`src/rtl/pc_gen_if.sv`:
```
// Fetch-side bus between the PC generator and instruction memory.
// The generator presents an address (plus its sequential successor) with a
// valid flag; instruction memory answers with ready when it takes the address.
interface pc_gen_if #(
   parameter int WIDTH = 32
);
   logic [WIDTH-1:0] PC;
   logic [WIDTH-1:0] PCPlus4;
   logic             fetch_valid;
   logic             fetch_ready;

   modport master (
      output PC,
      output PCPlus4,
      output fetch_valid,
      input  fetch_ready
   );

   modport slave (
      input  PC,
      input  PCPlus4,
      input  fetch_valid,
      output fetch_ready
   );
endinterface

```
`src/rtl/pc_gen.sv`:
```
// Fetch-address generator at the front of the core.
// Chooses the next PC among increment, PC-relative branch, register-indirect
// jump and trap vector. Stalled redirects wait in a one-entry buffer.
// A misaligned non-trap target halts fetch until a trap restarts it.
// The interface WIDTH must match this module's WIDTH.
module pc_gen #(
   parameter int               WIDTH     = 32,
   parameter logic [WIDTH-1:0] RESET_VEC = '0,
   parameter logic [WIDTH-1:0] TRAP_VEC  = 32'h0000_0100,
   parameter int               INC       = 4
) (
   input  logic             clk,
   input  logic             rst,
   input  logic             stall,
   input  logic [1:0]       PCSrc,
   input  logic [WIDTH-1:0] ImmOp,
   input  logic [WIDTH-1:0] PCBranchBase,
   input  logic [WIDTH-1:0] RegBase,
   pc_gen_if.master         fetch,
   output logic             redirect_pending,
   output logic             misaligned,
   output logic             halted
);

   typedef enum logic [1:0] {
      BOOT = 2'd0,
      RUN  = 2'd1,
      HALT = 2'd2
   } state_t;

   state_t           state;
   state_t           stateNext;
   logic [WIDTH-1:0] pcReg;
   logic [WIDTH-1:0] pcNext;
   logic             pendValid;
   logic             pendValidNext;
   logic [WIDTH-1:0] pendTarget;
   logic [WIDTH-1:0] pendTargetNext;
   logic             misReg;
   logic             misNext;

   logic [WIDTH-1:0] branchTarget;
   logic [WIDTH-1:0] jalrTarget;
   logic [WIDTH-1:0] reqTarget;
   logic             redirReq;
   logic             isTrap;
   logic             adv;

   // Candidate redirect targets; jalr drops bit 0 of the sum like RISC-V does.
   always_comb begin
      branchTarget = PCBranchBase + ImmOp;
      jalrTarget   = (RegBase + ImmOp) & ~WIDTH'(1);
      reqTarget    = (PCSrc == 2'b10) ? jalrTarget : branchTarget;
      redirReq     = (PCSrc == 2'b01) || (PCSrc == 2'b10);
      isTrap       = (PCSrc == 2'b11);
      adv          = fetch.fetch_valid && fetch.fetch_ready && !stall;
   end

   // Next-state and next-PC selection; trap beats the buffered redirect,
   // which beats a fresh redirect, which beats the sequential advance.
   always_comb begin
      stateNext      = state;
      pcNext         = pcReg;
      pendValidNext  = pendValid;
      pendTargetNext = pendTarget;
      misNext        = misReg;
      unique case (state)
         BOOT: begin
            stateNext = RUN;
         end
         RUN: begin
            if (isTrap) begin
               pcNext        = TRAP_VEC;
               pendValidNext = 1'b0;
            end else if (pendValid && !stall) begin
               pendValidNext = 1'b0;
               if (pendTarget[1:0] != 2'b00) begin
                  misNext   = 1'b1;
                  stateNext = HALT;
               end else begin
                  pcNext = pendTarget;
               end
            end else if (redirReq && !pendValid) begin
               if (stall) begin
                  pendValidNext  = 1'b1;
                  pendTargetNext = reqTarget;
               end else if (reqTarget[1:0] != 2'b00) begin
                  misNext   = 1'b1;
                  stateNext = HALT;
               end else begin
                  pcNext = reqTarget;
               end
            end else if (adv) begin
               pcNext = pcReg + WIDTH'(INC);
            end
         end
         HALT: begin
            if (isTrap) begin
               pcNext    = TRAP_VEC;
               misNext   = 1'b0;
               stateNext = RUN;
            end
         end
         default: begin
            stateNext = BOOT;
         end
      endcase
   end

   // State register; reset drops any buffered redirect immediately.
   always_ff @(posedge clk or negedge rst) begin
      if (!rst) begin
         state      <= BOOT;
         pcReg      <= RESET_VEC;
         pendValid  <= 1'b0;
         pendTarget <= '0;
         misReg     <= 1'b0;
      end else begin
         state      <= stateNext;
         pcReg      <= pcNext;
         pendValid  <= pendValidNext;
         pendTarget <= pendTargetNext;
         misReg     <= misNext;
      end
   end

   // Outputs decoded from the held state.
   always_comb begin
      fetch.PC          = pcReg;
      fetch.PCPlus4     = pcReg + WIDTH'(INC);
      fetch.fetch_valid = (state == RUN);
      redirect_pending  = pendValid;
      misaligned        = misReg;
      halted            = (state == HALT);
   end

endmodule

```
`src/flat_wrapper.sv`:
```
// flat-port wrapper written by rule: the top's interface ports become plain ports
module pc_gen_flat 
#(
   parameter int               WIDTH     = 32,
   parameter logic [WIDTH-1:0] RESET_VEC = '0,
   parameter logic [WIDTH-1:0] TRAP_VEC  = 32'h0000_0100,
   parameter int               INC       = 4
)
  (clk, rst, stall, PCSrc, ImmOp, PCBranchBase, RegBase, redirect_pending, misaligned, halted, fetch_PC, fetch_PCPlus4, fetch_fetch_valid, fetch_fetch_ready);
  pc_gen_if #(.WIDTH(WIDTH)) fetch_i ();
  input  logic clk;
  input  logic rst;
  input  logic stall;
  input  logic [1:0] PCSrc;
  input  logic [WIDTH-1:0] ImmOp;
  input  logic [WIDTH-1:0] PCBranchBase;
  input  logic [WIDTH-1:0] RegBase;
  output logic redirect_pending;
  output logic misaligned;
  output logic halted;
  output wire logic [$bits(fetch_i.PC)-1:0] fetch_PC;
  output wire logic [$bits(fetch_i.PCPlus4)-1:0] fetch_PCPlus4;
  output wire logic [$bits(fetch_i.fetch_valid)-1:0] fetch_fetch_valid;
  input wire logic [$bits(fetch_i.fetch_ready)-1:0] fetch_fetch_ready;
  assign fetch_PC = fetch_i.PC;
  assign fetch_PCPlus4 = fetch_i.PCPlus4;
  assign fetch_fetch_valid = fetch_i.fetch_valid;
  assign fetch_i.fetch_ready = fetch_fetch_ready;
  pc_gen #(.WIDTH(WIDTH), .RESET_VEC(RESET_VEC), .TRAP_VEC(TRAP_VEC), .INC(INC)) u_core (.clk(clk), .rst(rst), .stall(stall), .PCSrc(PCSrc), .ImmOp(ImmOp), .PCBranchBase(PCBranchBase), .RegBase(RegBase), .fetch(fetch_i), .redirect_pending(redirect_pending), .misaligned(misaligned), .halted(halted));
endmodule
```
`config.mk`:
```
export PLATFORM = ihp-sg13g2
export DESIGN_NAME = pc_gen_flat
export DESIGN_NICKNAME = d
export VERILOG_FILES = /design/src/rtl/pc_gen_if.sv /design/src/rtl/pc_gen.sv /design/src/flat_wrapper.sv
export SDC_FILE = /design/constraint.sdc
export NUM_CORES = 1
export LEC_CHECK = 0
export BUFFER_PORTS_ARGS = -buffer_cell sg13g2_buf_2
export CORE_AREA = 20 20 205 208
export DETAILED_ROUTE_END_ITERATION = 10
export DIE_AREA = 0 0 225 228
export PLACE_DENSITY = 0.65
export SETUP_SLACK_MARGIN = 0.3
export SYNTH_ARGS = -nofsm -noshare
export SYNTH_HDL_FRONTEND = slang
export SYNTH_SLANG_ARGS = --single-unit
```
`constraint.sdc`:
```
create_clock -name clk -period 4.1 [get_ports clk]
set_input_delay 1.23 -clock clk [delete_from_list [all_inputs] [get_ports clk]]
set_output_delay 1.23 -clock clk [all_outputs]
set_load 0.05 [all_outputs]
```
==> results of run 1 <==
## synthesized netlist by cell type, types with 30 or more instances
cell | count | area [um^2]
and2_1 | 37 | 335.7
buf_1 | 77 | 558.8
xor2_1 | 36 | 522.5
dfrbpq_1 | 68 | 3331
o21ai_1 | 145 | 1315
nand2_1 | 126 | 914.5
a21oi_1 | 74 | 671.3
xnor2_1 | 73 | 1060
nand3_1 | 41 | 372.0
a21o_1 | 34 | 431.8
nor3_1 | 30 | 272.2
inv_1 | 52 | 283.0
nor2_1 | 84 | 609.6
## cells in the final DEF, fill, tap and decap left out, types with 24 or more instances in the layout
cell type and n:
a21o_1 34, a21oi_1 74, a221oi_1 24, and2_1 34
buf_1 83, buf_2 169, dfrbpq_1 63, inv_1 64
nand2_1 126, nand3_1 41, nor2_1 84, nor3_1 30
o21ai_1 145, or2_1 26, xnor2_1 73, xor2_1 36
## stage by stage
stage	power, W	cell area (um^2)	util [%]	hold slack [ps]	setup slack [ps]
floorplan	0.002611	13420	-	261.6	348.7
global placement	0.003093	14450	42.21	270.8	366.1
detailed placement	0.003111	14450	42.21	274.8	327.7
CTS	0.003949	15290	44.66	282.9	302.8
global route	0.004162	15400	45.00	296.6	272.1
finish	0.003937	15400	45.00	282.8	478.7
## per-layer routing
layer	wire length [um]	global-route usage, %	up-vias
Metal5	0	0	-
Metal4	526	0	0
Metal3	16560	15.08	81
Metal2	16140	18.97	3568
Metal1	-	-	4116
## layout make-up
type / count / area (um^2)
Multi-Input combinational cell: 865 / 8807
Timing Repair Buffer: 253 / 2159
Inverter: 52 / 283.0
Clock inverter: 12 / 65.32
Fill cell: 2213 / 18820
Sequential cell: 68 / 3340
Clock buffer: 17 / 749.3
## where the power goes
part | switching, W | internal (W)
logic | 0.00110 | 0.000565
clock network | 0.000237 | 0.000591
registers | 0.000158 | 0.00128
## cell families after synthesis
group,count (synthesis),share of synthesized area [%]
XOR/XNOR,109,11.79
AND/OR/NAND/NOR,436,28.54
buffers and inverters,157,9.692
multiplexers,19,2.582
AO/OA/AOI/OAI,301,22.58
flip-flops,68,24.82
## final timing paths
check | startpoint | endpoint | cells after the start
hold / removal | u_core.pendTarget[28] | u_core.pendTarget[28] | 2
min in group asynchronous | rst | u_core.fetch.PC[28] | 1
setup reg to reg | u_core.fetch.PC[4] | u_core.fetch.PC[31] | 15
setup / recovery | u_core.fetch.PC[4] | fetch_PCPlus4[31] | 13
hold reg to reg | u_core.pendTarget[28] | u_core.pendTarget[28] | 2
max in group asynchronous | rst | u_core.pendTarget[5] | 4
## critical path: cells and delay by family (launching register included)
family / cells / cell delay (ps)
xor gates and xnor gates: 1 / 130
buffers and inverters: 1 / 120
and+or+nand+nor: 11 / 1620
DFF: 1 / 220
## what timing repair did
item | 4_1_cts | 5_1_grt
setup buffers | 3 | 11
hold buffers | 0 | 0
pin swaps | 4 | 7
resized for setup | 2 | 9
endpoints found under the setup margin | 4 | 6
## state kept, by name, summed over array words and instances, names as in the netlist
name and flops:
u_core.fetch.PC 32, u_core.pendTarget 32, u_core.state 2, u_core.misaligned 1, u_core.redirect_pending 1
==> flow_summary.toml, run 1 <==
[status]
status = "finished, violations left"
failed_checks = "max-fanout violations"

[global_route]
grt_max_degree = 17
grt_overflow = 0
antenna_found_initial = 0
first_global_vias = 7720
grt.total_usage_pct = 8.416
grt_pass1_wl_mm = 50.59

[clock_network]
numCtsBuffers = 17
tritoncts = "built"
clock-sinks = 68
clock_latency_ps = 290
cts-root-buf = "buf_8"
htree_levels = 4
cts_max_path_buffers = 2
cts.clk_slew.worst_paths_ps = 30

[timing]
clock.fmax_mhz = 276.1
hold_viol = 0
timing.final.crit_share_pct = 88.33
tns_ps = 0
min_period_ps = 3621
rsz0062_at_grt = "yes"
skew_ps = 8.589
drv_fanout = 1
drv_slew = 0
final-setup-viol-count = 0
worst_pin_slew_ps = 378.7
relSlewSlack_pct = 84.90

[floorplanning]
initial_core_util_pct = 39.22
die_area_mm2 = 0.05130
tap-cell-count = 0
row_count = 49
core_area_mm2 = 0.03423
io-pin-count = 170
die_w_um = 225
die_y_um = 228

[route]
wire_per_inst_um = 26.22
drt-initial-drc-count = 417
vias = 7765
drc = 0
via_per_inst = 6.129
drt-total-wl_mm = 33.22
ant_nets = 0
dr.pass1.iters = 4

[synthesis]
ys_seq_area_share_pct = 24.82
synth_cell_types = 38
syn_nets = 1192
syn-cell-area_mm2 = 0.01342
ys_ff_latch = 68
syn-instance-count = 1090
yosys_most_used_dff = "dfrbpq_1"
synth.avg_cell_area_um2 = 12.31
synth_warnings = 1

[power_and_ir_drop]
ir_drop_mv = 4.410
powerDensity_mw_per_mm2 = 255.5
leakage_nw = 1241

[critical_path]
end_kind = "primary output"
cp_data_required_time_ps = 2870
crit_fanout = 6
path_class = "reg -> out"
start_kind = "flip-flop"
path_common_cell = "and2_2"
reg2reg_slack_ps = 1810
critPathMaxStageDelay_ps = 230
crit_path_cell_trace = "nand3_1, or4_1, or4_1, nor4_2, and4_1, nand4_1, nor2_2, and2_2, and2_2, and2_2, nand2_1, xnor2_1, buf_8"
crit_arrival_ps = 2390
critPathSlowestCell = "or4_1"

[final_layout]
final_layout_size_suffix_gt1_share_pct = 16.34
num_antenna_cells = 0
layout.nets = 1359
final_cells = 1267
syn_to_final_growth_pct = 14.76

[placed_design]
dp_cells = 1224
io_buffers = 169
place_congestion = 0.5438
place_hpwl_mm = 28.01

[run]
cap_violations = 0

[min_path]
hold_class = "reg -> reg"
No activity file was read; power rests on OpenSTA's default activity.
==> run 2, diff against run 1 <==
--- a/config.mk
+++ b/config.mk
@@ -6,9 +6,10 @@
 export NUM_CORES = 1
 export LEC_CHECK = 0
 export BUFFER_PORTS_ARGS = -buffer_cell sg13g2_buf_2
-export CORE_AREA = 20 20 205 208
+export CORE_AREA = 20 20 171 249
+export CTS_CLUSTER_DIAMETER = 50
 export DETAILED_ROUTE_END_ITERATION = 10
-export DIE_AREA = 0 0 225 228
+export DIE_AREA = 0 0 191 269
 export PLACE_DENSITY = 0.65
 export SETUP_SLACK_MARGIN = 0.3
 export SYNTH_ARGS = -nofsm -noshare
==> run 2 against run 1 <==
Against the previous run:
- the flow still finishes with violations (max-fanout violations)
- fmax decreased by 0.40%
- register-to-register slack worse by 1300 ps
- first-iteration DRC count up 9.8%
- critical path depth is 1 higher
- sequential power barely moved
- combinational power is essentially flat
- critical path type unchanged
- largest cell class unchanged
==> flow_summary.toml, run 2 (synthesis gave the netlist of run 1 again) <==
[status]
status = "finished, violations left"
failed_checks = "max-fanout violations"

[critical_path]
end_kind = "primary output"
crit_fanout = 5
path_class = "reg -> out"
crit_arrival_ps = 2410
cp_data_required_time_ps = 2870
start_kind = "flip-flop"

[floorplanning]
core_area_mm2 = 0.03361
initial_core_util_pct = 39.93
tap-cell-count = 0
die_w_um = 191
die_area_mm2 = 0.05138
io-pin-count = 170
row_count = 59
die_y_um = 269

[placed_design]
place_congestion = 0.5417
io_buffers = 169
place_hpwl_mm = 27.60

[timing]
skew_ps = 6.388
worst_pin_slew_ps = 347.0
drv_slew = 0
rsz0062_at_grt = "yes"
final-setup-viol-count = 0
relSlewSlack_pct = 86.16
clock.fmax_mhz = 275.0
drv_fanout = 1
tns_ps = 0
hold_viol = 0
timing.final.crit_share_pct = 88.68
min_period_ps = 3636

[run]
cap_violations = 0

[route]
drc = 0
drt-initial-drc-count = 458
via_per_inst = 6.154
dr.pass1.iters = 4
wire_per_inst_um = 25.85
vias = 7951
ant_nets = 0
drt-total-wl_mm = 33.39

[clock_network]
cts_max_path_buffers = 2
htree_levels = 4
cts.clk_slew.worst_paths_ps = 30
numCtsBuffers = 17
clock-sinks = 68
cts-root-buf = "buf_8"
clock_latency_ps = 290
tritoncts = "built"

[global_route]
antenna_found_initial = 0
grt_pass1_wl_mm = 49.79
grt_max_degree = 17
grt.total_usage_pct = 8.442
first_global_vias = 7605
grt_overflow = 0

[final_layout]
layout.cells.most_common_list = "buf_2 (167), o21ai_1 (145), nand2_1 (125)"
final_common_cell = "buf_2"
num_antenna_cells = 0
syn_to_final_growth_pct = 16.13
final_layout_size_suffix_gt1_share_pct = 15.94
utilization_pct = 46.37
layout.nets = 1384

[min_path]
hold_class = "reg -> reg"

[power_and_ir_drop]
leakage_nw = 1200
ir_drop_mv = 3.696
powerDensity_mw_per_mm2 = 252.1
-- run 2: changes by cell type in the layout (fill, tap and decap cells not counted), sizes merged --
| cell | previous run | this run |
|---|---|---|
| buf | 270 | 295 |
-- run 2: repair_timing --
action,CTS,global route
hold buffers,0,0
pin swaps,5,10
cloned,0,0
gates resized for setup,4,7
setup endpoints to repair,7,5
hold endpoints to repair,0,0
setup buffers,6,32
-- run 2: per-layer routing --
metal	wire (um)	vias to the layer above	track usage, %
Metal2	17370	3616	20.84
Metal4	753	0	0
Metal3	15270	167	13.68
Metal5	0	-	0
Metal1	-	4168	-
-- run 2: path summary, 6_finish.rpt --
check                                      from               endpoint  slack [ps]  depth (start not counted)
setup / recovery             u_core.fetch.PC[5]      fetch_PCPlus4[31]         460                         14
hold / removal             u_core.pendTarget[7]   u_core.pendTarget[7]         280                          2
setup reg to reg             u_core.fetch.PC[5]    u_core.fetch.PC[31]         480                         36
hold reg to reg            u_core.pendTarget[7]   u_core.pendTarget[7]         280                          2
max in group asynchronous                   rst  u_core.pendTarget[27]        2160                          4
min in group asynchronous                   rst   u_core.pendTarget[9]        1170                          1
-- run 2: layout make-up --
class / instances / area [um^2]
timing repair buffer: 278 / 2351
clock buffer: 17 / 749.3
clock inverter: 12 / 65.32
sequential: 68 / 3340
inverter: 52 / 283.0
fill: 2119 / 18030
multi-input combinational: 865 / 8798
-- run 2: metrics by stage --
step                instances  power, W  instance area, um^2  hold WS (ps)  setup slack [ps]
finish                   1292  0.003930                15590         281.9             464.0
global placement         1225  0.003062                14450         272.0             269.6
floorplan                1090  0.002611                13420         261.6             348.7
CTS                      1260  0.003927                15330         284.4             317.4
global route             1292  0.004149                15590         294.0             219.7
detailed placement       1225  0.003084                14450         276.2             239.9
-- run 2: critical path, stage by stage (launching register included) --
cell,delay [ps]
dfrbpq_2,200
nand3_1,130
or4_1,260
or4_1,220
nor4_2,130
and4_1,200
nand4_1,100
buf_4,110
nor2_2,60
and2_2,130
and2_1,100
and2_2,150
nand2_2,80
xnor2_1,130
buf_8,120
-- run 2: power breakdown --
| part | total (W) | switching [W] | internal (W) |
|---|---|---|---|
| logic | 0.00167 | 0.00110 | 0.000570 |
| registers | 0.00143 | 0.000148 | 0.00128 |
| clock network | 0.000830 | 0.000238 | 0.000591 |
